This design was run with modified .lib files in place of the original ASAP7 PDK's. Gate delays, capacitances and power were changed (see the excerpt below), so these are not the results of the original ASAP7. The PDK's .lef, .gds and wire RC files are unchanged.

--- src/rtl/hash_msg_feeder_pkg.sv ---
// Shared types and constants for the hash message feeder.
// Optional byte-length counter: HASH_FEED_LEN_CNT_EN (see hash_msg_feeder.sv).
package hash_feed_pkg;

  localparam int unsigned BYTE_W = 8;

  typedef enum logic [1:0] {
    IDLE = 2'd0,
    FEED = 2'd1,
    EOF  = 2'd2,
    DONE = 2'd3
  } feed_state_e;

endpackage

--- src/rtl/hash_msg_feeder_if.sv ---
// Byte/digest link between the message feeder (master) and the hash core (slave).
interface hash_msg_feeder_if #(
  parameter int unsigned DIGEST_W = 32
);
  import hash_feed_pkg::*;

  logic                F_dr;
  logic [BYTE_W-1:0]   F_data;
  logic                F_rtr;
  logic                End_of_File;
  logic                H_ready;
  logic [DIGEST_W-1:0] digest_in;

  modport master (
    output F_dr, F_data, End_of_File,
    input  F_rtr, H_ready, digest_in
  );

  modport slave (
    input  F_dr, F_data, End_of_File,
    output F_rtr, H_ready, digest_in
  );

endinterface

--- src/rtl/hash_msg_feeder_fifo.sv ---
// Show-ahead synchronous byte FIFO with synchronous flush.
// head always shows the oldest entry; it is meaningless while empty.
module hash_feed_fifo
  import hash_feed_pkg::*;
#(
  parameter int unsigned DEPTH = 16,
  parameter int unsigned W     = BYTE_W
) (
  input  logic         clk,
  input  logic         rst_n,
  input  logic         push,
  input  logic [W-1:0] din,
  input  logic         pop,
  input  logic         flush,
  output logic         full,
  output logic         empty,
  output logic [W-1:0] head
);

  localparam int unsigned AW = $clog2(DEPTH);

  logic [AW:0]  wr_ptr;
  logic [AW:0]  rd_ptr;
  logic [W-1:0] mem [DEPTH];
  logic         do_push;
  logic         do_pop;

  // Extra pointer MSB distinguishes full from empty when indices match.
  always_comb begin
    empty   = (wr_ptr == rd_ptr);
    full    = (wr_ptr[AW] != rd_ptr[AW]) && (wr_ptr[AW-1:0] == rd_ptr[AW-1:0]);
    do_push = push && !full && !flush;
    do_pop  = pop && !empty && !flush;
    head    = mem[rd_ptr[AW-1:0]];
  end

  // Pointer update; flush wins over push/pop.
  always_ff @(posedge clk or negedge rst_n) begin
    if (!rst_n) begin
      wr_ptr <= '0;
      rd_ptr <= '0;
    end else if (flush) begin
      wr_ptr <= '0;
      rd_ptr <= '0;
    end else begin
      if (do_push) wr_ptr <= wr_ptr + 1'b1;
      if (do_pop)  rd_ptr <= rd_ptr + 1'b1;
    end
  end

  // Storage write; contents need no reset since pointers gate visibility.
  always_ff @(posedge clk) begin
    if (do_push) mem[wr_ptr[AW-1:0]] <= din;
  end

endmodule

--- src/rtl/hash_msg_feeder.sv ---
// Message byte source for the hash control FSM: buffers upstream bytes, presents
// them over F_dr/F_rtr, raises End_of_File when exhausted and latches the digest.
// Define HASH_FEED_LEN_CNT_EN to enable the msg_len transfer counter.
module hash_msg_feeder
  import hash_feed_pkg::*;
#(
  parameter int unsigned FIFO_DEPTH = 16,
  parameter int unsigned DIGEST_W   = 32,
  parameter int unsigned LEN_W      = 16
) (
  input  logic                clk,
  input  logic                rst_n,
  input  logic                go,
  input  logic                in_valid,
  output logic                in_ready,
  input  logic [BYTE_W-1:0]   in_data,
  input  logic                in_last,
  input  logic                msg_close,
  output logic                hash_start,
  hash_msg_feeder_if.master   hif,
  output logic [DIGEST_W-1:0] digest_out,
  output logic                digest_valid,
  output logic [LEN_W-1:0]    msg_len
);

  feed_state_e       state;
  feed_state_e       state_nxt;
  logic              closed;
  logic              go_acc;
  logic              push;
  logic              pop;
  logic              fifo_full;
  logic              fifo_empty;
  logic [BYTE_W-1:0] fifo_head;

  hash_feed_fifo #(
    .DEPTH (FIFO_DEPTH),
    .W     (BYTE_W)
  ) u_fifo (
    .clk   (clk),
    .rst_n (rst_n),
    .push  (push),
    .din   (in_data),
    .pop   (pop),
    .flush (go_acc),
    .full  (fifo_full),
    .empty (fifo_empty),
    .head  (fifo_head)
  );

  // State register.
  always_ff @(posedge clk or negedge rst_n) begin
    if (!rst_n) state <= IDLE;
    else        state <= state_nxt;
  end

  // Next state and handshake outputs; all derive from registers only, so F_dr is glitch-free.
  always_comb begin
    state_nxt       = state;
    go_acc          = 1'b0;
    in_ready        = 1'b0;
    hif.F_dr        = 1'b0;
    hif.F_data      = '0;
    hif.End_of_File = 1'b0;
    case (state)
      IDLE: begin
        go_acc = go;
        if (go) state_nxt = FEED;
      end
      FEED: begin
        in_ready   = !fifo_full && !closed;
        hif.F_dr   = !fifo_empty;
        hif.F_data = fifo_empty ? '0 : fifo_head;
        if (closed && fifo_empty) state_nxt = EOF;
      end
      EOF: begin
        hif.End_of_File = 1'b1;
        if (hif.H_ready) state_nxt = DONE;
      end
      DONE: begin
        go_acc = go;
        if (go) state_nxt = FEED;
      end
      default: state_nxt = IDLE;
    endcase
    push = in_valid && in_ready;
    pop  = hif.F_dr && hif.F_rtr;
  end

  // Message control: start pulse, close flag and digest capture.
  always_ff @(posedge clk or negedge rst_n) begin
    if (!rst_n) begin
      hash_start   <= 1'b0;
      closed       <= 1'b0;
      digest_valid <= 1'b0;
      digest_out   <= '0;
    end else begin
      hash_start <= go_acc;
      if (go_acc) begin
        closed       <= 1'b0;
        digest_valid <= 1'b0;
      end else begin
        if (state == FEED && ((push && in_last) || msg_close)) closed <= 1'b1;
        if (state == EOF && hif.H_ready) begin
          digest_valid <= 1'b1;
          digest_out   <= hif.digest_in;
        end
      end
    end
  end

`ifdef HASH_FEED_LEN_CNT_EN
  // Saturating count of bytes handed to the hash core this message.
  always_ff @(posedge clk or negedge rst_n) begin
    if (!rst_n)                      msg_len <= '0;
    else if (go_acc)                 msg_len <= '0;
    else if (pop && (msg_len != '1)) msg_len <= msg_len + 1'b1;
  end
`else
  assign msg_len = '0;
`endif

endmodule

--- src/flat_wrapper.sv ---
// flat-port wrapper written by rule: the top's interface ports become plain ports
module hash_msg_feeder_flat import hash_feed_pkg::*;
#(
  parameter int unsigned FIFO_DEPTH = 16,
  parameter int unsigned DIGEST_W   = 32,
  parameter int unsigned LEN_W      = 16
)
  (clk, rst_n, go, in_valid, in_ready, in_data, in_last, msg_close, hash_start, digest_out, digest_valid, msg_len, hif_F_dr, hif_F_data, hif_End_of_File, hif_F_rtr, hif_H_ready, hif_digest_in);
  hash_msg_feeder_if #(.DIGEST_W(DIGEST_W)) hif_i ();
  input  logic clk;
  input  logic rst_n;
  input  logic go;
  input  logic in_valid;
  output logic in_ready;
  input  logic [BYTE_W-1:0] in_data;
  input  logic in_last;
  input  logic msg_close;
  output logic hash_start;
  output logic [DIGEST_W-1:0] digest_out;
  output logic digest_valid;
  output logic [LEN_W-1:0] msg_len;
  output wire logic [$bits(hif_i.F_dr)-1:0] hif_F_dr;
  output wire logic [$bits(hif_i.F_data)-1:0] hif_F_data;
  output wire logic [$bits(hif_i.End_of_File)-1:0] hif_End_of_File;
  input wire logic [$bits(hif_i.F_rtr)-1:0] hif_F_rtr;
  input wire logic [$bits(hif_i.H_ready)-1:0] hif_H_ready;
  input wire logic [$bits(hif_i.digest_in)-1:0] hif_digest_in;
  assign hif_F_dr = hif_i.F_dr;
  assign hif_F_data = hif_i.F_data;
  assign hif_End_of_File = hif_i.End_of_File;
  assign hif_i.F_rtr = hif_F_rtr;
  assign hif_i.H_ready = hif_H_ready;
  assign hif_i.digest_in = hif_digest_in;
  hash_msg_feeder #(.FIFO_DEPTH(FIFO_DEPTH), .DIGEST_W(DIGEST_W), .LEN_W(LEN_W)) u_core (.clk(clk), .rst_n(rst_n), .go(go), .in_valid(in_valid), .in_ready(in_ready), .in_data(in_data), .in_last(in_last), .msg_close(msg_close), .hash_start(hash_start), .hif(hif_i), .digest_out(digest_out), .digest_valid(digest_valid), .msg_len(msg_len));
endmodule
--- config.mk ---
export PLATFORM = asap7
export DESIGN_NAME = hash_msg_feeder_flat
export DESIGN_NICKNAME = d
export VERILOG_FILES = /design/src/rtl/hash_msg_feeder_pkg.sv /design/src/rtl/hash_msg_feeder_if.sv /design/src/rtl/hash_msg_feeder_fifo.sv /design/src/rtl/hash_msg_feeder.sv /design/src/flat_wrapper.sv
export SDC_FILE = /design/constraint.sdc
export NUM_CORES = 1
export LEC_CHECK = 0
export BUFFER_PORTS_ARGS = -buffer_cell BUFx2_ASAP7_75t_R
export CAP_MARGIN = 20
export CORE_AREA = 1 1 17.2 20.7
export CORNER = TC
export DETAILED_ROUTE_END_ITERATION = 6
export DIE_AREA = 0 0 18.2 21.7
export MAX_ROUTING_LAYER = M5
export SYNTH_ARGS = -nofsm -noshare
export SYNTH_HDL_FRONTEND = slang
export SYNTH_SLANG_ARGS = --single-unit
export TC_NLDM_LIB_FILES = /design/modified/asap7sc7p5t_AO_RVT_TT_nldm_211120.lib /design/modified/asap7sc7p5t_INVBUF_RVT_TT_nldm_220122.lib /design/modified/asap7sc7p5t_OA_RVT_TT_nldm_211120.lib /design/modified/asap7sc7p5t_SIMPLE_RVT_TT_nldm_211120.lib /design/modified/asap7sc7p5t_SEQ_RVT_TT_nldm_220123.lib
--- constraint.sdc ---
# times in ps, capacitances in fF
create_clock -name clk -period 270 [get_ports clk]
set_input_delay 27 -clock clk [delete_from_list [all_inputs] [get_ports clk]]
set_output_delay 27 -clock clk [all_outputs]
set_load 1 [all_outputs]
--- asap7_excerpts/config.mk ---
# Excerpt of asap7/config.mk
# The design's config.mk overrides what is set with ?=.
export DONT_USE_CELLS          = *x1p*_ASAP7* *xp*_ASAP7*
export DONT_USE_CELLS          += SDF* ICG*
export IO_PLACER_H             ?= M4
export IO_PLACER_V             ?= M5
export MIN_ROUTING_LAYER       ?= M2
export MIN_CLK_ROUTING_LAYER   ?= M4
export MAX_ROUTING_LAYER       ?= M7
--- asap7_excerpts/tech.lef ---
# Excerpt of asap7/lef/asap7_tech_1x_201209.lef
LAYER M2
  TYPE ROUTING ;
  DIRECTION HORIZONTAL ;
  WIDTH 0.018 ;
  PITCH 0.045 0.036 ;
END M2
LAYER M3
  TYPE ROUTING ;
  DIRECTION VERTICAL ;
  PITCH 0.036 ;
  WIDTH 0.018 ;
END M3
LAYER M4
  TYPE ROUTING ;
  DIRECTION HORIZONTAL ;
  PITCH 0.048 ;
  WIDTH 0.024 ;
END M4
LAYER M5
  TYPE ROUTING ;
  DIRECTION VERTICAL ;
  PITCH 0.048 ;
  WIDTH 0.024 ;
END M5
LAYER M6
  TYPE ROUTING ;
  DIRECTION HORIZONTAL ;
  PITCH 0.064 ;
  WIDTH 0.032 ;
END M6
LAYER M7
  TYPE ROUTING ;
  DIRECTION VERTICAL ;
  PITCH 0.064 ;
  WIDTH 0.032 ;
  TYPE ROUTING ;
  DIRECTION VERTICAL ;
END M7
# Excerpt of asap7/lef/asap7sc7p5t_28_R_1x_220121a.lef
SITE asap7sc7p5t
  CLASS CORE ;
  SIZE 0.054 BY 0.270 ;
END asap7sc7p5t
--- asap7_excerpts/setRC.tcl ---
# Excerpt of asap7/setRC.tcl
# Resistance in kohm and capacitance in fF, per um of wire. Final timing uses extracted values instead.
set_layer_rc -layer M2 -resistance 4.62311E-02 -capacitance 1.84542E-01
set_layer_rc -layer M3 -resistance 3.63251E-02 -capacitance 1.53955E-01
set_layer_rc -layer M4 -resistance 2.03083E-02 -capacitance 1.89434E-01
set_layer_rc -layer M5 -resistance 1.93005E-02 -capacitance 1.71593E-01
set_layer_rc -layer M6 -resistance 1.18619E-02 -capacitance 1.76146E-01
set_layer_rc -layer M7 -resistance 1.25311E-02 -capacitance 1.47030E-01
set_wire_rc -signal -resistance 3.23151E-02 -capacitance 1.73323E-01
set_wire_rc -clock -resistance 5.13971E-02 -capacitance 1.44549E-01
--- asap7_excerpts/modified/cells.lib ---
/* modified .lib (not the original values) */
/* An excerpt, not the whole library; the values are the modified ones that the flow read. Cells:
   for some kinds of gate, the type with the most total area after synthesis of run 1. It also
   covers part of the worst setup path after synthesis of run 1. Some of that path's arcs have their
   delay table, with only the index points near the path's slews and loads. Of an arc's conditions,
   only those that set its delay on the path are kept. The other tables are samples, cut to their
   first index points. Units and nominal conditions, the same in each file, are given once.
   Everything else is left out. */
/* /design/modified/asap7sc7p5t_AO_RVT_TT_nldm_211120.lib (modified) */
library (asap7sc7p5t_AO_RVT_TT_nldm_211120) {
  delay_model : table_lookup;
  capacitive_load_unit (1,ff);
  leakage_power_unit : "1pW";
  time_unit : "1ps";
  voltage_unit : "1V";
  nom_voltage : 0.7;
  lu_table_template (delay_template_7x7_x1) {
    variable_1 : input_net_transition;
    variable_2 : total_output_net_capacitance;
  }
  power_lut_template (power_template_7x7_x1) {
    variable_1 : input_transition_time;
    variable_2 : total_output_net_capacitance;
  }
  cell (AO21x1_ASAP7_75t_R) {
    area : 0.08748;
    leakage_power () {
      value : 100.706;
    }
    pin (Y) {
      direction : output;
      function : "(A1 * A2) + (B)";
      max_capacitance : 46.08;
      timing () {
        related_pin : "A1";
        timing_sense : positive_unate;
        timing_type : combinational;
        cell_rise (delay_template_7x7_x1) {
          index_1 ("5, 10, 20");
          index_2 ("0.72, 1.44");
          values ( \
            "14.1359, 16.9105", \
            "15.0752, 17.8484", \
            "16.8006, 19.5767" \
          );
        }
      }
      internal_power () {
        related_pin : "B";
        when : "(!A1 * !A2)";
        rise_power (power_template_7x7_x1) {
          index_1 ("5, 10");
          index_2 ("0.72, 1.44, 2.88");
          values ( \
            "0.163737, 0.170304, 0.175681", \
            "0.156997, 0.163194, 0.168768" \
          );
        }
      }
    }
    pin (A1) {
      direction : input;
      capacitance : 0.66723;
      rise_capacitance : 0.66723;
      fall_capacitance : 0.656975;
    }
    pin (A2) {
      direction : input;
      capacitance : 0.684024;
      rise_capacitance : 0.684024;
      fall_capacitance : 0.683532;
    }
    pin (B) {
      direction : input;
      capacitance : 0.684884;
      rise_capacitance : 0.677412;
      fall_capacitance : 0.684884;
    }
  }
}
/* /design/modified/asap7sc7p5t_INVBUF_RVT_TT_nldm_220122.lib (modified) */
library (asap7sc7p5t_INVBUF_RVT_TT_nldm_211120) {
  lu_table_template (delay_template_7x7_x1) {
    variable_1 : input_net_transition;
    variable_2 : total_output_net_capacitance;
  }
  cell (BUFx2_ASAP7_75t_R) {
    area : 0.0729;
    leakage_power () {
      value : 140.519;
    }
    pin (Y) {
      direction : output;
      function : "A";
      max_capacitance : 92.16;
    }
    pin (A) {
      direction : input;
      capacitance : 0.512908;
      rise_capacitance : 0.512908;
      fall_capacitance : 0.512861;
    }
  }
  cell (BUFx6f_ASAP7_75t_R) {
    area : 0.1458;
    pin (Y) {
      direction : output;
      function : "A";
      max_capacitance : 184.32;
      timing () {
        related_pin : "A";
        timing_sense : positive_unate;
        timing_type : combinational;
        cell_rise (delay_template_7x7_x1) {
          index_1 ("40, 80, 160");
          index_2 ("5.76, 11.52");
          values ( \
            "17.402, 20.146", \
            "21.8266, 24.6184", \
            "27.7132, 30.647" \
          );
        }
      }
    }
    pin (A) {
      direction : input;
      capacitance : 1.15476;
      rise_capacitance : 1.15362;
      fall_capacitance : 1.15476;
    }
  }
  cell (INVx1_ASAP7_75t_R) {
    area : 0.04374;
    leakage_power () {
      value : 48.6009;
    }
    pin (Y) {
      direction : output;
      function : "!A";
      max_capacitance : 46.08;
    }
    pin (A) {
      direction : input;
      capacitance : 0.731515;
      rise_capacitance : 0.731515;
      fall_capacitance : 0.731183;
    }
  }
  cell (INVx4_ASAP7_75t_R) {
    area : 0.08748;
    pin (Y) {
      direction : output;
      function : "!A";
      max_capacitance : 184.32;
      timing () {
        related_pin : "A";
        timing_sense : negative_unate;
        timing_type : combinational;
        cell_rise (delay_template_7x7_x1) {
          index_1 ("20, 40, 80");
          index_2 ("2.88, 5.76");
          values ( \
            "7.91054, 10.6142", \
            "10.6245, 14.3466", \
            "14.2944, 19.3956" \
          );
        }
      }
    }
    pin (A) {
      direction : input;
      capacitance : 2.75701;
      rise_capacitance : 2.7566;
      fall_capacitance : 2.75701;
    }
  }
}
/* /design/modified/asap7sc7p5t_OA_RVT_TT_nldm_211120.lib (modified) */
library (asap7sc7p5t_OA_RVT_TT_nldm_211120) {
  lu_table_template (delay_template_7x7_x1) {
    variable_1 : input_net_transition;
    variable_2 : total_output_net_capacitance;
  }
  cell (OA211x2_ASAP7_75t_R) {
    area : 0.11664;
    leakage_power () {
      value : 110.912;
    }
    pin (Y) {
      direction : output;
      function : "(A1 * B * C) + (A2 * B * C)";
      max_capacitance : 92.16;
    }
    pin (A1) {
      direction : input;
      capacitance : 0.541782;
      rise_capacitance : 0.536267;
      fall_capacitance : 0.541782;
    }
    pin (A2) {
      direction : input;
      capacitance : 0.573768;
      rise_capacitance : 0.573483;
      fall_capacitance : 0.573768;
    }
    pin (B) {
      direction : input;
      capacitance : 0.437131;
      rise_capacitance : 0.437131;
      fall_capacitance : 0.430179;
    }
    pin (C) {
      direction : input;
      capacitance : 0.448944;
      rise_capacitance : 0.448944;
      fall_capacitance : 0.4394;
    }
  }
  cell (OAI21x1_ASAP7_75t_R) {
    area : 0.11664;
    pin (Y) {
      direction : output;
      function : "(!A1 * !A2) + (!B)";
      max_capacitance : 46.08;
      timing () {
        related_pin : "B";
        timing_sense : negative_unate;
        timing_type : combinational;
        when : "(!A1 * A2)";
        cell_rise (delay_template_7x7_x1) {
          index_1 ("5, 10");
          index_2 ("0.72, 1.44, 2.88");
          values ( \
            "6.35439, 7.97217, 11.1864", \
            "8.21073, 9.9634, 13.1125" \
          );
        }
      }
    }
    pin (A1) {
      direction : input;
      capacitance : 1.23476;
      rise_capacitance : 1.23476;
      fall_capacitance : 1.21773;
    }
    pin (A2) {
      direction : input;
      capacitance : 1.05727;
      rise_capacitance : 1.05727;
      fall_capacitance : 1.05719;
    }
    pin (B) {
      direction : input;
      capacitance : 1.38827;
      rise_capacitance : 1.38589;
      fall_capacitance : 1.38827;
    }
  }
}
/* /design/modified/asap7sc7p5t_SIMPLE_RVT_TT_nldm_211120.lib (modified) */
library (asap7sc7p5t_SIMPLE_RVT_TT_nldm_211120) {
  lu_table_template (delay_template_7x7_x1) {
    variable_1 : input_net_transition;
    variable_2 : total_output_net_capacitance;
  }
  power_lut_template (power_template_7x7_x1) {
    variable_1 : input_transition_time;
    variable_2 : total_output_net_capacitance;
  }
  cell (AND5x2_ASAP7_75t_R) {
    area : 0.2916;
    leakage_power () {
      value : 139.097;
    }
    pin (Y) {
      direction : output;
      function : "(A * B * C * D * E)";
      max_capacitance : 368.64;
      timing () {
        related_pin : "D";
        timing_sense : positive_unate;
        timing_type : combinational;
        cell_rise (delay_template_7x7_x1) {
          index_1 ("5, 10, 20");
          index_2 ("5.76, 11.52");
          values ( \
            "57.6484, 72.9559", \
            "59.2097, 74.5664", \
            "61.7919, 77.1408" \
          );
        }
      }
    }
    pin (A) {
      direction : input;
      capacitance : 1.20687;
      rise_capacitance : 1.19979;
      fall_capacitance : 1.20687;
    }
    pin (B) {
      direction : input;
      capacitance : 1.14825;
      rise_capacitance : 1.14825;
      fall_capacitance : 1.10695;
    }
    pin (C) {
      direction : input;
      capacitance : 1.18316;
      rise_capacitance : 1.18316;
      fall_capacitance : 1.14105;
    }
    pin (D) {
      direction : input;
      capacitance : 1.14662;
      rise_capacitance : 1.14662;
      fall_capacitance : 1.09708;
    }
    pin (E) {
      direction : input;
      capacitance : 1.13127;
      rise_capacitance : 1.13127;
      fall_capacitance : 1.08367;
    }
  }
  cell (NAND2x1_ASAP7_75t_R) {
    area : 0.08748;
    leakage_power () {
      value : 66.6019;
    }
    pin (Y) {
      direction : output;
      function : "(!A) + (!B)";
      max_capacitance : 46.08;
      timing () {
        related_pin : "B";
        timing_sense : negative_unate;
        timing_type : combinational;
        cell_fall (delay_template_7x7_x1) {
          index_1 ("5, 10, 20");
          index_2 ("0.72, 1.44, 2.88");
          values ( \
            "4.63083, 6.14844, 9.10305", \
            "5.78205, 7.29489, 10.2343", \
            "7.25322, 9.30725, 12.5994" \
          );
        }
      }
      internal_power () {
        related_pin : "B";
        rise_power (power_template_7x7_x1) {
          index_1 ("5, 10, 20");
          index_2 ("0.72, 1.44, 2.88");
          values ( \
            "0.236552, 0.245962, 0.253583", \
            "0.227246, 0.234618, 0.243146", \
            "0.21804, 0.223649, 0.232146" \
          );
        }
      }
    }
    pin (A) {
      direction : input;
      capacitance : 1.109;
      rise_capacitance : 1.109;
      fall_capacitance : 1.06845;
    }
    pin (B) {
      direction : input;
      capacitance : 1.10917;
      rise_capacitance : 1.1075;
      fall_capacitance : 1.10917;
    }
  }
  cell (NOR2x1_ASAP7_75t_R) {
    area : 0.08748;
    leakage_power () {
      value : 79.6009;
    }
    pin (Y) {
      direction : output;
      function : "(!A * !B)";
      max_capacitance : 46.08;
      timing () {
        related_pin : "A";
        timing_sense : negative_unate;
        timing_type : combinational;
        cell_rise (delay_template_7x7_x1) {
          index_1 ("5, 10, 20");
          index_2 ("0.72, 1.44");
          values ( \
            "5.69764, 7.42002", \
            "6.6207, 8.35668", \
            "8.08626, 10.018" \
          );
        }
      }
    }
    pin (A) {
      direction : input;
      capacitance : 1.17159;
      rise_capacitance : 1.12758;
      fall_capacitance : 1.17159;
    }
    pin (B) {
      direction : input;
      capacitance : 1.1901;
      rise_capacitance : 1.1901;
      fall_capacitance : 1.18721;
    }
  }
  cell (OR4x1_ASAP7_75t_R) {
    area : 0.10206;
    leakage_power () {
      value : 93.2682;
    }
    pin (Y) {
      direction : output;
      function : "(A) + (B) + (C) + (D)";
      max_capacitance : 46.08;
      timing () {
        related_pin : "A";
        timing_sense : positive_unate;
        timing_type : combinational;
        cell_rise (delay_template_7x7_x1) {
          index_1 ("5, 10, 20");
          index_2 ("0.72, 1.44, 2.88");
          values ( \
            "9.04265, 11.0967, 14.9981", \
            "10.1782, 12.2225, 16.1276", \
            "12.1312, 14.1767, 18.0869" \
          );
        }
      }
    }
    pin (A) {
      direction : input;
      capacitance : 0.679639;
      rise_capacitance : 0.679639;
      fall_capacitance : 0.675448;
    }
    pin (B) {
      direction : input;
      capacitance : 0.629115;
      rise_capacitance : 0.616824;
      fall_capacitance : 0.629115;
    }
    pin (C) {
      direction : input;
      capacitance : 0.624466;
      rise_capacitance : 0.612213;
      fall_capacitance : 0.624466;
    }
    pin (D) {
      direction : input;
      capacitance : 0.646644;
      rise_capacitance : 0.632463;
      fall_capacitance : 0.646644;
    }
  }
  cell (TIEHIx1_ASAP7_75t_R) {
    area : 0.04374;
    leakage_power () {
      value : 0.701466;
    }
    pin (H) {
      direction : output;
      function : "1";
    }
  }
  cell (XNOR2x2_ASAP7_75t_R) {
    area : 0.16038;
    leakage_power () {
      value : 279.114;
    }
    pin (Y) {
      direction : output;
      function : "(A * B) + (!A * !B)";
      max_capacitance : 92.16;
      timing () {
        related_pin : "A";
        timing_sense : positive_unate;
        timing_type : combinational;
        when : "B";
        cell_rise (delay_template_7x7_x1) {
          index_1 ("5, 10");
          index_2 ("1.44, 2.88, 5.76");
          values ( \
            "22.5675, 26.3761, 32.9167", \
            "23.7574, 27.5655, 34.1074" \
          );
        }
      }
    }
    pin (A) {
      direction : input;
      capacitance : 1.17691;
      rise_capacitance : 1.17176;
      fall_capacitance : 1.17691;
    }
    pin (B) {
      direction : input;
      capacitance : 1.13782;
      rise_capacitance : 1.13782;
      fall_capacitance : 1.01128;
    }
  }
}
/* /design/modified/asap7sc7p5t_SEQ_RVT_TT_nldm_220123.lib (modified) */
library (asap7sc7p5t_SEQ_RVT_TT_nldm_220123) {
  lu_table_template (delay_template_7x7) {
    variable_1 : input_net_transition;
    variable_2 : total_output_net_capacitance;
  }
  power_lut_template (passive_power_template_7x1) {
    variable_1 : input_transition_time;
  }
  cell (DFFASRHQNx1_ASAP7_75t_R) {
    area : 0.37908;
    pin (QN) {
      direction : output;
      function : "IQN";
      max_capacitance : 46.08;
      timing () {
        related_pin : "CLK";
        timing_sense : non_unate;
        timing_type : rising_edge;
        cell_fall (delay_template_7x7) {
          index_1 ("5, 10");
          index_2 ("1.44, 2.88, 5.76, 11.52");
          values ( \
            "43.0184, 49.7399, 59.6775, 75.6724", \
            "44.2948, 51.0196, 60.9571, 76.9556" \
          );
        }
      }
    }
    pin (CLK) {
      direction : input;
      capacitance : 0.398093;
      rise_capacitance : 0.398093;
      fall_capacitance : 0.396543;
    }
    pin (D) {
      direction : input;
      capacitance : 0.483044;
      rise_capacitance : 0.483044;
      fall_capacitance : 0.480529;
    }
    pin (RESETN) {
      direction : input;
      capacitance : 0.636219;
      rise_capacitance : 0.636219;
      fall_capacitance : 0.634099;
    }
    pin (SETN) {
      direction : input;
      capacitance : 0.928327;
      rise_capacitance : 0.926426;
      fall_capacitance : 0.928327;
    }
    ff (IQN,IQNN) {
      clear : "!SETN";
      clocked_on : "CLK";
      next_state : "!D";
      preset : "!RESETN";
    }
  }
  cell (DFFHQNx1_ASAP7_75t_R) {
    area : 0.2916;
    leakage_power () {
      value : 144.734;
    }
    pin (QN) {
      direction : output;
      function : "IQN";
      max_capacitance : 46.08;
    }
    pin (CLK) {
      direction : input;
      capacitance : 0.408273;
      rise_capacitance : 0.408042;
      fall_capacitance : 0.408273;
      internal_power () {
        when : "(!D * !QN)";
        fall_power (passive_power_template_7x1) {
          index_1 ("5, 10, 20");
          values ( \
            "1.07308, 1.06666, 1.05563" \
          );
        }
      }
    }
    pin (D) {
      direction : input;
      capacitance : 0.480587;
      rise_capacitance : 0.480587;
      fall_capacitance : 0.477907;
    }
    ff (IQN,IQNN) {
      clocked_on : "CLK";
      next_state : "!D";
    }
  }
}
The following results are with the modified .lib, not the original.
Word level (Yosys, flattened, before mapping)
Memories as Yosys holds them, arrays and structs flattened.
Cells that the tools add are included.

storage, ports and cells
  flip-flop bits (word level) = 47
  bits in latches = 0
  memory bits (writable) = 128
  ROM bits = 0
  input port bits = 48
  output and inout port bits = 61
  word-level logic and storage cells = 65
  memories kept = 1

memories
  memory             words  width  read ports  clocked after Yosys merged registers in  wr ports  line                        RTL
  u_core.u_fifo.mem  16     8      1           0                                        1         hash_msg_feeder_fifo.sv:24  logic [W-1:0] mem [DEPTH];

operators by class
  add/sub/neg operators = 2
  multiply operators = 0
  div/mod/pow operators = 0
  magnitude comparators = 0
  equality and inequality tests = 9
  shift-type cells = 0
  mux-type cells = 20
  bitwise gates (word level) = 1
  reduce and logical (&&, ||, !) cells = 25

operators with widths
  cell                 number
  $mux 5               4
  $mux 8               2
  $logic_and 1x1->1    12
  $add 5x1->5 const B  2
  $mux 1               10
  $reduce_bool 2->1    4
  $mux 2               3
  $pmux 2 s3           1
  $eq 5x5->1           1
  $eq 2x2->1 const B   2
  $eq 4x4->1           1
  $logic_not 1->1      4
  $ne 2x1->1 const B   2
  $reduce_and 3->1     1
  $eq 2x1->1 const B   1
  $logic_not 2->1      1
  $ne 2x2->1 const B   1
  $reduce_and 2->1     1
  $reduce_or 2->1      1
  $logic_or 1x1->1     1
  $ne 1x1->1           1
  $not 1->1            1

Depth between registers and ports, before layout
Gate-level depths: netlist of run 1.

  depth in word-level cells = 11
  gate-level depth with buffers = 10
  depth with buffers taken out = 5

Modules after synthesis
From an unflattened synthesis of run 1, not the netlist that was laid out.

unflattened totals
  cells, all modules = 951
  area total of the unflattened synthesis = 128.391 sq um

by module, submodules not included
  module           times used  cells an instance  area an instance (sq um)  seq. area each (sq um)
  hash_feed_fifo   1           748                100.558                   41.116
  hash_msg_feeder  1           203                27.833                    14.026

Worst setup path after synthesis of run 1
Ideal clock, no wire load.

  path type = reg2reg
  from = reg u_core.state[0]
  to = mem u_core.u_fifo.mem[5][6] (netlist name)
  setup time = 15.6 ps
  data arrival time = 248.2 ps
  required time = 254.4 ps
  slack = 6.2 ps
  stages on the path, launching flop included = 8
  path buffers = 2
  period minus slack after synthesis = 263.8 ps
  cells stage by stage = DFFASRHQNx1 INVx4 AND4x2 BUFx6f AND5x2 BUFx6f NAND2x1 OAI21x1

on the way
  word-level cells in the longest chain between the ends = 7
  elaborated cells between the ends (all ways) = 12
  those cells by class = eq/ne (2); mux (4); reduce/logical (6)

ends and longest elaborated chain
  what                                                         line                                          RTL
  from (decl)                                                  hash_msg_feeder.sv:26                         feed_state_e state;
  from (signal assigned)                                       hash_msg_feeder.sv:54                         else state <= state_nxt;
  $eq 2x2->1 (tied with other cells)                           hash_msg_feeder.sv:65                         case (state)
  $reduce_or 2->1 (no line) / $mux 1 (equally long branches)   -
  $mux 1 / $logic_and 1x1->1 (equally long branches)           hash_msg_feeder.sv:65, hash_msg_feeder.sv:86
  $logic_not 1->1 / $logic_and 1x1->1 (equally long branches)  hash_msg_feeder_fifo.sv:32                    do_push = push && !full && !flush;
  $logic_and 1x1->1 (*)                                        hash_msg_feeder_fifo.sv:32
  $mux 1 (*)                                                   hash_msg_feeder_fifo.sv:53                    if (do_push) mem[wr_ptr[AW-1:0]] <= din;
  $mux 1 (not written as such) (*)                             hash_msg_feeder_fifo.sv:53
  to (decl)                                                    hash_msg_feeder_fifo.sv:24

Mark *: on every way between the ends. The rest lies on a longest branch, timed or not.

Worst setup path after layout of run 1
  from = reg u_core.u_fifo.rd_ptr[0]
  to = out hif_F_data[3]

on the way
  word-level cells in the longest chain between the ends = 3
  elaborated cells between the ends (all ways) = 4
  those cells by class = eq/ne (1); mux (2); memory (1)

ends and longest elaborated chain
  what                                               line                        RTL
  from (decl)                                        hash_msg_feeder_fifo.sv:23  logic [AW:0] rd_ptr;
  from (signal assigned)                             hash_msg_feeder_fifo.sv:47  if (do_pop) rd_ptr <= rd_ptr + 1'b1;
  $mem_v2 16x8 / $eq 5x5->1 (equally long branches)  -
  $mux 8 (*)                                         hash_msg_feeder.sv:73       hif.F_data = fifo_empty ? '0 : fifo_head;
  $mux 8 (*)                                         hash_msg_feeder.sv:65
  to (decl)                                          flat_wrapper.sv:23          output wire logic [$bits(hif_i.F_data)-1:0] hif_F_data;

Marks and branches as above.

The excerpt's cells in the synthesized netlist of run 1
instances and area
  cell                           number  area of all instances (sq um)
  DFFHQNx1                       128     37.325
  DFFASRHQNx1                    47      17.817
  NAND2x1                        118     10.323
  AO21x1                         115     10.060
  NOR2x1                         112     9.798
  OA211x2                        66      7.698
  BUFx2                          72      5.249
  INVx1                          111     4.855
  AND5x2                         7       2.041
  OR4x1                          16      1.633
  XNOR2x2                        9       1.443
  BUFx6f                         5       0.729
  OAI21x1                        3       0.350
  INVx4                          1       0.087
  TIEHIx1                        1       0.044
  types not in the excerpt (19)  143     14.784
  total                          954     124.236

Cell delays on the worst setup path before layout of run 1
Ideal clock, no wire load.

launch
  path type = reg2reg
  clock arrival at the launching flip-flop = 0.0 ps

arcs
  cell         timing arc  transitions  input transition (ps)  load (fF)  cell delay (ps)  arrival at the output (ps)
  DFFASRHQNx1  CLK->QN     rise->fall   0.0                    5.30       56.8             56.8
  INVx4        A->Y        fall->rise   39.6                   4.25       12.3             69.2
  AND4x2       C->Y        rise->rise   14.0                   5.79       58.1             127.3
  BUFx6f       A->Y        rise->rise   42.1                   9.29       19.3             146.6
  AND5x2       D->Y        rise->rise   12.0                   8.21       66.3             212.8
  BUFx6f       A->Y        rise->rise   53.2                   8.81       20.3             233.2
  NAND2x1      B->Y        rise->fall   11.8                   1.39       7.5              240.7
  OAI21x1      B->Y        fall->rise   9.7                    0.48       7.5              248.2

end of the path
  data arrival time = 248.2 ps
  required time = 254.4 ps
  slack = 6.2 ps

The following results are with the modified .lib, not the original.
==> results_dict.tcl, run 1 <==
set metrics [dict create \
    outcome "finished with violations" \
    violations "setup timing" \
    synth_simple_gate_area_share_pct 23.79 \
    slowest_stage "OA33x2" \
    ys_warn_count 1 \
    dieHeight_um 21.70 \
    finalHoldViolations 0 \
    slew_headroom_pct 59.62 \
    cts_buffer_depth 2 \
    fp-row-count 72 \
    final_util_pct 48.30 \
    fmaxAchievable_mhz 3414 \
    fin_skew_ps 4.930 \
    holdWs_ps 3.085 \
    grt.m2_usage_pct 19.98 \
    port_buffers 92 \
    critPathRequiredTime_ps 243 \
    synth_fa_ha_area_share_pct 0 \
    synth-seq-cells 175 \
    wl_per_cell_um 2.131 \
    rr_worst_depth 11 \
    busiest_layer "M2" \
    overflow 0 \
    htree_levels 4 \
    clockRootBuffer "BUFx4" \
    wirelength_um 2823 \
    area_growth_syn_to_layout_pct 22.02 \
    vias 8814 \
    fin_area_sq_um 151.6 \
    cts_tree "done" \
    power.density_nw_per_um2 29200 \
    syn_area_sq_um 124.2 \
    grt_start_max_net_pins 65 \
    slew_violations 0 \
    yosysSeqAreaShare_pct 44.38 \
    synth_comb_area_leader "simple AND/OR/NAND/NOR gates" \
    async_flop_share_pct 26.86 \
    cts.sinks 175 \
    nets 1216 \
    drive_above_1_share_pct 36.24 \
    fin_setup_tns_ps -201.0 \
    io_pins 109 \
    end_kind "primary output" \
    hp-class "input pin to async pin" \
    dieArea_sq_um 394.9 \
    path_clk_slew_ps 10 \
    grt_pass1_wl_um 4239 \
    drtIter0Drc 216 \
    tightest_slew_ps 129.2 \
    worstReg2RegStart "u_core.u_fifo.rd_ptr[0]" \
    core_area_sq_um 313.9 \
    drt-pass1-iter-count 4 \
    gp_congestion 0.5859 \
    antenna_left 0 \
    diodes 0 \
    worstPathArrival_ps 266 \
    drc 0 \
    synth_top_area_share_pct 30.04 \
    pre_cts_slack_ps 9.011 \
    r2r_slack_ps -4 \
    avgSynthCellArea_sq_um 0.1302 \
    clk_latency_ps 53 \
    hpwl_um 1807 \
    synthCells 954 \
    postPlaceCellArea_sq_um 135.9 \
    cp_max_fo 6 \
    critical_path_class "flop to primary output" \
    vdd_drop_max_mv 10.96 \
    die_width_um 18.20 \
    viasPerCell 6.652 \
    use_m3_pct 17.63 \
    use_m4_pct 2.013 \
    ys.flop_type "DFFHQNx1" \
    crit_path_start_kind "flop" \
    rsz0062_at_grt "true" \
    grt_pass1_vias 7938 \
    yosysTopAreaCell "DFFHQNx1" \
    final.min_clock_period_ps 292.9 \
    setup_violations 29 \
    r2r-end "u_core.u_fifo.mem[7][7]" \
    synth.distinct_cells 34 \
    grt_usage_pct 11.03 \
    synth_compound_area_share_pct 19.90 \
    period_share_pct 108.5 \
    yosys-top-cells-area "DFFHQNx1 (30%), DFFASRHQNx1 (14%), NAND2x1 (8.3%)" \
    cts_made_buffers 17 \
    critPathMaxStageDelay_ps 46 \
    synth_xor_area_share_pct 1.936 \
    max_cap_violations 0 \
    start_util_pct 39.58 \
    power_leakage_nw 121.0 \
    worstPathCellList "BUFx3 > BUFx12f > BUFx12f > NAND2x1 > OA211x2 > OA33x2 > AND4x1 > BUFx3" \
    fin_ws_ps -22.94 \
]
[where the power goes]
part	internal, mW	switching, mW	leakage (nW)
clock	0.599	0.285	8.85
sequential	1.93	0.144	22.5
combinational	0.938	0.529	89.6
[layout make-up]
class                      count  area, sq um
multi-input combinational    573        57.02
tap                          144        4.199
clock inverter                 9       0.7582
timing repair buffer         226        21.56
fill                        1537        162.3
tie                           63        2.756
sequential                   175        55.14
inverter                     112        5.016
clock buffer                  23        5.132
[Yosys cell counts (2+ instances only)]
master         n
DFFHQNx1     128
NAND2x1      118
AO21x1       115
NOR2x1       112
INVx1        111
BUFx2         72
OA211x2       66
OA21x2        50
DFFASRHQNx1   47
AND3x1        16
BUFx3         16
OR4x1         16
AND2x2         9
AND4x1         9
XNOR2x2        9
OR3x1          8
AND5x2         7
OA33x2         6
OR5x1          6
XOR2x2         6
BUFx6f         5
AND4x2         4
AO21x2         4
OAI21x1        3
AND5x1         2
[cell usage in the layout (no fill, tap or decap), types with 16 or more instances in the layout]
cell type    instances
TIELOx1             16
AO21x1             115
AND3x1              16
OA211x2             66
INVx1              109
BUFx10              18
OR4x1               16
NOR2x1             112
OA21x2              50
DFFASRHQNx1         47
DFFHQNx1           128
BUFx2              145
TIEHIx1             47
BUFx6f              18
BUFx3               45
NAND2x1            116
[logic make-up after synthesis]
group,after synthesis
flops,175
simple gates,311
compound gates,246
xor+xnor,15
buf+inv,205
other cells,2
[registers in the layout, indices dropped and copies added, names as in the netlist]
signal,cells
u_core.hash_start,1
u_core.u_fifo.wr_ptr,5
u_core.digest_valid,1
u_core.digest_out,32
u_core.u_fifo.rd_ptr,5
u_core.u_fifo.mem,128
u_core.closed,1
u_core.state,2
[critical path, delay by kind of cell (launching register included)]
family,cells,cell delay [ps]
buffers and inverters,4,54
and+or+nand+nor,2,34
AOI/OAI and AO/OA,2,82
DFF,1,40
[routing by layer]
metal | share of wire [%] | vias up | routed length (um)
M2 | 40 | 4908 | 1134
M3 | 51 | 370 | 1436
M5 | 1.3 | 0 | 37
M7 | 0 | - | 0
M4 | 7.6 | 43 | 214
M6 | 0 | 0 | 0
M1 | - | 3493 | -
[through the flow]
step                power (mW)  std cells
detailed placement       3.352       1203
global route             4.521       1325
floorplan                3.101       1015
finish                   4.427       1325
CTS                      4.426       1300
global placement         3.347       1203
[timing repair]
action | in CTS | in global routing
gates cloned | 10 | 1
hold buffers | 37 | 24
gates resized for setup | 45 | 12
setup buffers | 18 | 0
pin swaps | 22 | 29
endpoints found under the hold margin | 50 | 24
setup endpoints to repair | 8 | 39
[worst max-delay path by stage]
stage	from	end	slack [ps]	cells past startpoint
final	u_core.u_fifo.rd_ptr[0]	hif_F_data[3]	-23	8
after global routing	u_core.u_fifo.rd_ptr[0]	hif_F_data[3]	-30	7
after CTS	u_core.u_fifo.rd_ptr[2]	hif_F_data[3]	-23	7
after detailed placement	u_core.u_fifo.rd_ptr[0]	hif_F_data[5]	9	7
after global placement	u_core.u_fifo.rd_ptr[0]	hif_F_data[5]	11	7
after floorplan	u_core.state[0]	u_core.u_fifo.mem[5][6]	6	7
Power figures use the tool's default switching activity.
==> run 2, diff against run 1 <==
--- a/config.mk
+++ b/config.mk
@@ -7,10 +7,10 @@
 export LEC_CHECK = 0
 export BUFFER_PORTS_ARGS = -buffer_cell BUFx2_ASAP7_75t_R
 export CAP_MARGIN = 20
-export CORE_AREA = 1 1 17.2 20.7
+export CORE_AREA = 1 1 21.5 16.6
 export CORNER = TC
 export DETAILED_ROUTE_END_ITERATION = 6
-export DIE_AREA = 0 0 18.2 21.7
+export DIE_AREA = 0 0 22.5 17.6
 export MAX_ROUTING_LAYER = M5
 export SYNTH_ARGS = -nofsm -noshare
 export SYNTH_HDL_FRONTEND = slang
The following results are with the modified .lib, not the original.
==> results_dict.tcl, run 2 (same netlist as run 1, synthesis figures left out) <==
set metrics [dict create \
    outcome "finished with violations" \
    violations "setup timing" \
    drtIter0Drc 193 \
    area_growth_syn_to_layout_pct 20.51 \
    setup_violations 8 \
    path_buf_inv 2 \
    dp_cells 1178 \
    multi_input_area_sq_um 57.18 \
    pre_cts_slack_ps 12.01 \
    cp_top_family "compound AO/OA/AOI/OAI gates" \
    stdcell_count 1301 \
    vias 8946 \
    tightest_slew_ps 131.6 \
    clockRootBuffer "BUFx4" \
    p_clk_share_pct 19.7 \
    fin_skew_ps 4.124 \
    intPower_mw 3.450 \
    cts.sinks 175 \
    layout_common_cells "BUFx2 (152), DFFHQNx1 (128), NAND2x1 (116)" \
    final.min_clock_period_ps 297.9 \
    p_comb_share_pct 33.1 \
    wl_per_cell_um 2.115 \
    finalHoldViolations 0 \
    drive_above_1_share_pct 36.39 \
    worstPathCellList "BUFx6f > OA211x2 > OR3x1 > AND3x1 > OA21x2 > BUFx2" \
    critical_path_class "flop to primary output" \
    port_buffers 92 \
    total_power_mw 4.403 \
    largest_register_ffs 128 \
    fp-row-count 57 \
    power_leakage_nw 116.0 \
    wl_m3_um 1212 \
    slowest_stage "DFFASRHQNx1" \
    worstPathArrival_ps 271 \
    hp-class "input pin to async pin" \
    vdd_drop_max_mv 9.563 \
    cp_max_fo 39 \
    max_cap_violations 0 \
    path_clk_slew_ps 10 \
    antenna_left 0 \
    slew_headroom_pct 58.86 \
    viasPerCell 6.876 \
    switching_share_pct 21.64 \
    diodes 0 \
    rsz0062_at_grt "true" \
    htree_levels 4 \
    cts_tree "done" \
    power.density_nw_per_um2 29410 \
    gp_congestion 0.6044 \
    critPathRequiredTime_ps 243 \
    io_pins 109 \
    top_layer "M5" \
    critPathMaxStageDelay_ps 51 \
    core_area_sq_um 315.0 \
    start_util_pct 39.44 \
    fin_ws_ps -27.94 \
    crit_path_start_kind "flop" \
    wl_m2_um 1264 \
    switchingPower_mw 0.9530 \
    nets 1222 \
    grt_usage_pct 10.74 \
    slew_violations 0 \
    cts_buffer_depth 2 \
    cts_made_buffers 17 \
    fmaxAchievable_mhz 3356 \
    seqCellArea_sq_um 55.14 \
    drc 0 \
    dieArea_sq_um 396.0 \
    route.m4.wl_um 183 \
    num-fill-cells 1588 \
    clk_latency_ps 53 \
    period_share_pct 110.3 \
    p_seq_share_pct 47.2 \
    grt_pass1_wl_um 4115 \
    dieHeight_um 17.60 \
    wirelength_um 2751 \
    overflow 0 \
    die_width_um 22.50 \
    grt_pass1_vias 8073 \
    grt_start_max_net_pins 48 \
    mostFrequentLayoutCell "BUFx2" \
    hpwl_um 1742 \
    end_kind "primary output" \
    drt-pass1-iter-count 4 \
]
## run 2: repair_timing
item / in CTS / in global routing
gates resized for setup: 17 / 16
hold buffers: 61 / 5
endpoints found under the setup margin: 9 / 37
pin swaps: 8 / 28
hold endpoints to repair: 43 / 5
setup buffers: 11 / 7
gates cloned: 1 / 6
## run 2: metrics by stage
stage          setup TNS [ps]  utilization (%)  hold slack, ps  instance area (sq um)
5_1_grt                -262.2            47.54          0.3394                  149.7
6_report               -193.7            47.54           2.096                  149.7
4_1_cts                -213.1            46.73         0.08994                  147.2
3_5_place_dp                0            42.86           41.65                  135.0
3_3_place_gp                0            42.86           41.26                  135.0
2_1_floorplan               0                -           11.34                  126.9
## run 2: final timing paths
kind                                          from                        to  slack (ps)  cells past startpoint
hold / removal                               rst_n     u_core.digest_out[10]           2                      2
max in group asynchronous                    rst_n      u_core.digest_out[0]         231                      2
hold reg to reg            u_core.u_fifo.mem[5][7]   u_core.u_fifo.mem[5][7]          41                      1
setup reg to reg           u_core.u_fifo.rd_ptr[0]  u_core.u_fifo.mem[10][7]           2                     10
min in group clk                           in_last             u_core.closed           3                      3
setup / recovery           u_core.u_fifo.rd_ptr[1]             hif_F_data[5]         -28                      6
## run 2: layout make-up
type,instances,share of cell area (%)
multi-input combinational,573,38.19
sequential,175,36.83
timing repair buffer,232,13.79
clock buffer,25,3.467
inverter,112,3.301
tap,114,2.220
tie,63,1.840
clock inverter,7,0.3603
## run 2: power by group through the flow
stage | Clock (mW) | Sequential [mW] | Combinational [mW]
after floorplan | 0 | 2.10 | 1.01
after global placement | 0 | 2.11 | 1.25
after detailed placement | 0 | 2.11 | 1.25
after CTS | 0.873 | 2.08 | 1.37
after global routing | 0.896 | 2.09 | 1.51
final | 0.866 | 2.08 | 1.46
## run 2: layer usage
layer / global-route usage (%) / vias to the layer above
M1: - / 3505
M5: 2.167 / 0
M7: - / -
M6: - / 0
M3: 15.28 / 409
M2: 20.81 / 4940
M4: 2.151 / 92
==> run 3, diff against run 2 <==
--- a/config.mk
+++ b/config.mk
@@ -5,13 +5,14 @@
 export SDC_FILE = /design/constraint.sdc
 export NUM_CORES = 1
 export LEC_CHECK = 0
-export BUFFER_PORTS_ARGS = -buffer_cell BUFx2_ASAP7_75t_R
+export BUFFER_PORTS_ARGS = -buffer_cell BUFx4_ASAP7_75t_R
 export CAP_MARGIN = 20
 export CORE_AREA = 1 1 21.5 16.6
 export CORNER = TC
 export DETAILED_ROUTE_END_ITERATION = 6
 export DIE_AREA = 0 0 22.5 17.6
 export MAX_ROUTING_LAYER = M5
+export PLACE_DENSITY = 0.62
 export SYNTH_ARGS = -nofsm -noshare
 export SYNTH_HDL_FRONTEND = slang
 export SYNTH_SLANG_ARGS = --single-unit
The following results are with the modified .lib, not the original.
==> results_dict.tcl, run 3 (same netlist as run 1, synthesis figures left out) <==
set metrics [dict create \
    hold_path_end "u_core.u_fifo.mem[4][5]" \
    cts_made_buffers 17 \
    crit_path_start_kind "flop" \
    overflow 0 \
    p_clk_share_pct 18.6 \
    p_comb_share_pct 33.9 \
    final.min_clock_period_ps 297.0 \
    rsz0062_at_grt "true" \
    antenna_left 0 \
    max_cap_violations 0 \
    outcome "finished with violations" \
    cts_buffer_depth 2 \
    clk_latency_ps 52 \
    grt_pass1_vias 7725 \
    critical_path_class "flop to primary output" \
    pre_cts_slack_ps 8.714 \
    crit_path_frequent_cell "BUFx12f" \
    fin_area_sq_um 149.0 \
    cp_top_family "compound AO/OA/AOI/OAI gates" \
    grt_usage_pct 11.24 \
    fmaxAchievable_mhz 3367 \
    hpwl_um 1799 \
    path_clk_slew_ps 9 \
    wirelength_um 2787 \
    switching_share_pct 21.13 \
    min_from "in_data[5]" \
    critPathRequiredTime_ps 243 \
    final_util_pct 47.30 \
    worst-path-stages 8 \
    area_growth_syn_to_layout_pct 19.92 \
    drc 0 \
    cts_tree "done" \
    rr_worst_depth 10 \
    tightest_slew_ps 112.2 \
    critPathMaxStageDelay_ps 47 \
    power.density_nw_per_um2 29380 \
    slew_violations 0 \
    dieHeight_um 17.60 \
    fin_setup_tns_ps -184.5 \
    layout_common_cells "DFFHQNx1 (128), NAND2x1 (117), AO21x1 (115)" \
    vdd_drop_max_mv 9.994 \
    htree_levels 4 \
    end_kind "primary output" \
    drt-pass1-iter-count 4 \
    hp-class "input pin to flop" \
    clockRootBuffer "BUFx4" \
    finalHoldViolations 0 \
    grt_start_max_net_pins 52 \
    io_pins 109 \
    vias 8865 \
    cts.sinks 175 \
    p_seq_share_pct 47.5 \
    core_area_sq_um 315.0 \
    cp_max_fo 16 \
    intPower_mw 3.452 \
    r2r-end "u_core.u_fifo.mem[12][6]" \
    viasPerCell 7.002 \
    switchingPower_mw 0.9249 \
    slew_headroom_pct 64.93 \
    wl_per_cell_um 2.201 \
    nets 1188 \
    worstReg2RegStart "u_core.u_fifo.rd_ptr[0]" \
    gp_congestion 0.5985 \
    slowest_stage "OA33x2" \
    power_leakage_nw 116.7 \
    largest_register_ffs 128 \
    worstPathCellList "BUFx3 > BUFx12f > BUFx12f > NAND2x1 > OA211x2 > OA33x2 > AND4x1 > BUFx4" \
    r2r_slack_ps 5 \
    fp-row-count 57 \
    total_power_mw 4.377 \
    hold_path_depth 2 \
    postPlaceCellArea_sq_um 137.1 \
    fin_ws_ps -27.01 \
    num-fill-cells 1551 \
    period_share_pct 110.0 \
    start_util_pct 39.44 \
    drtIter0Drc 196 \
    grt_pass1_wl_um 4218 \
    port_buffers 92 \
    drive_above_1_share_pct 34.55 \
    die_width_um 22.50 \
    worstPathArrival_ps 270 \
    mostFrequentLayoutCell "DFFHQNx1" \
    setup_violations 8 \
    fin_skew_ps 3.644 \
    path_buf_inv 4 \
    dieArea_sq_um 396.0 \
    violations "setup timing" \
    diodes 0 \
]
-- run 3: cell count changes in the layout (fill, tap and decap cells not counted), moves of 3 or more --
cell and delta:
BUFx4 +89, BUFx12f -3, BUFx3 -9, INVx3 +3, BUFx2 -114, INVx5 -3
-- run 3: power by group through the flow --
stage	clock network, mW	registers, mW	logic [mW]
global route	0.845	2.09	1.54
finish	0.814	2.08	1.48
CTS	0.821	2.08	1.49
detailed placement	0	2.11	1.33
global placement	0	2.11	1.33
floorplan	0	2.10	1.01
-- run 3: how the worst max path moves through the flow --
stage | from | end
after detailed placement | u_core.u_fifo.rd_ptr[0] | u_core.u_fifo.rd_ptr[4]
after global placement | u_core.u_fifo.rd_ptr[0] | u_core.u_fifo.rd_ptr[4]
final | u_core.u_fifo.rd_ptr[0] | hif_F_data[2]
after global routing | u_core.u_fifo.rd_ptr[0] | hif_F_data[3]
after CTS | u_core.u_fifo.rd_ptr[0] | hif_F_data[2]
after floorplan | u_core.state[0] | u_core.u_fifo.mem[5][6]
-- run 3: final cells by class --
cell class	instances	area (sq um)	area share, %
repair buffers	198	20.38	13.68
tie cells	63	2.756	1.850
multi-input cells	573	57.07	38.31
flip-flops and latches	175	55.14	37.01
inverters	112	4.972	3.337
clock buffers	25	4.913	3.298
clock inverters	6	0.4228	0.2838
well taps	114	3.324	2.231
-- run 3: worst register-to-register path, delay by kind of cell (launching register included) --
family | cells | stage delay [ps]
buffers and inverters | 5 | 80
XOR/XNOR | 1 | 33
AND/OR/NAND/NOR | 3 | 88
flip-flops | 1 | 39
AO/OA/AOI/OAI | 1 | 21
-- run 3: per-layer routing --
layer  GRT usage, %  up-vias  routed length [um]
M1                -     3436                   -
M2            22.81     4836                1250
M3            14.51      487                1161
M4            2.992      106                 275
M5            2.292        0                 100
M6                -        0                   0
M7                -        -                   0
-- run 3: timing repair --
item | CTS | global route
cloned | 7 | 0
hold endpoints to repair | 80 | 7
setup buffers | 17 | 1
setup endpoints to repair | 10 | 22
pin swaps | 17 | 12
hold buffers | 37 | 1
resized for setup | 30 | 10
-- run 3: per-stage QoR --
| step | std cells | hold slack, ps |
|---|---|---|
| 2_1_floorplan | 1015 | 11.34 |
| 3_3_place_gp | 1173 | 40.27 |
| 3_5_place_dp | 1173 | 41.66 |
| 4_1_cts | 1265 | 0.6398 |
| 5_1_grt | 1266 | 1.841 |
| 6_report | 1266 | 6.049 |
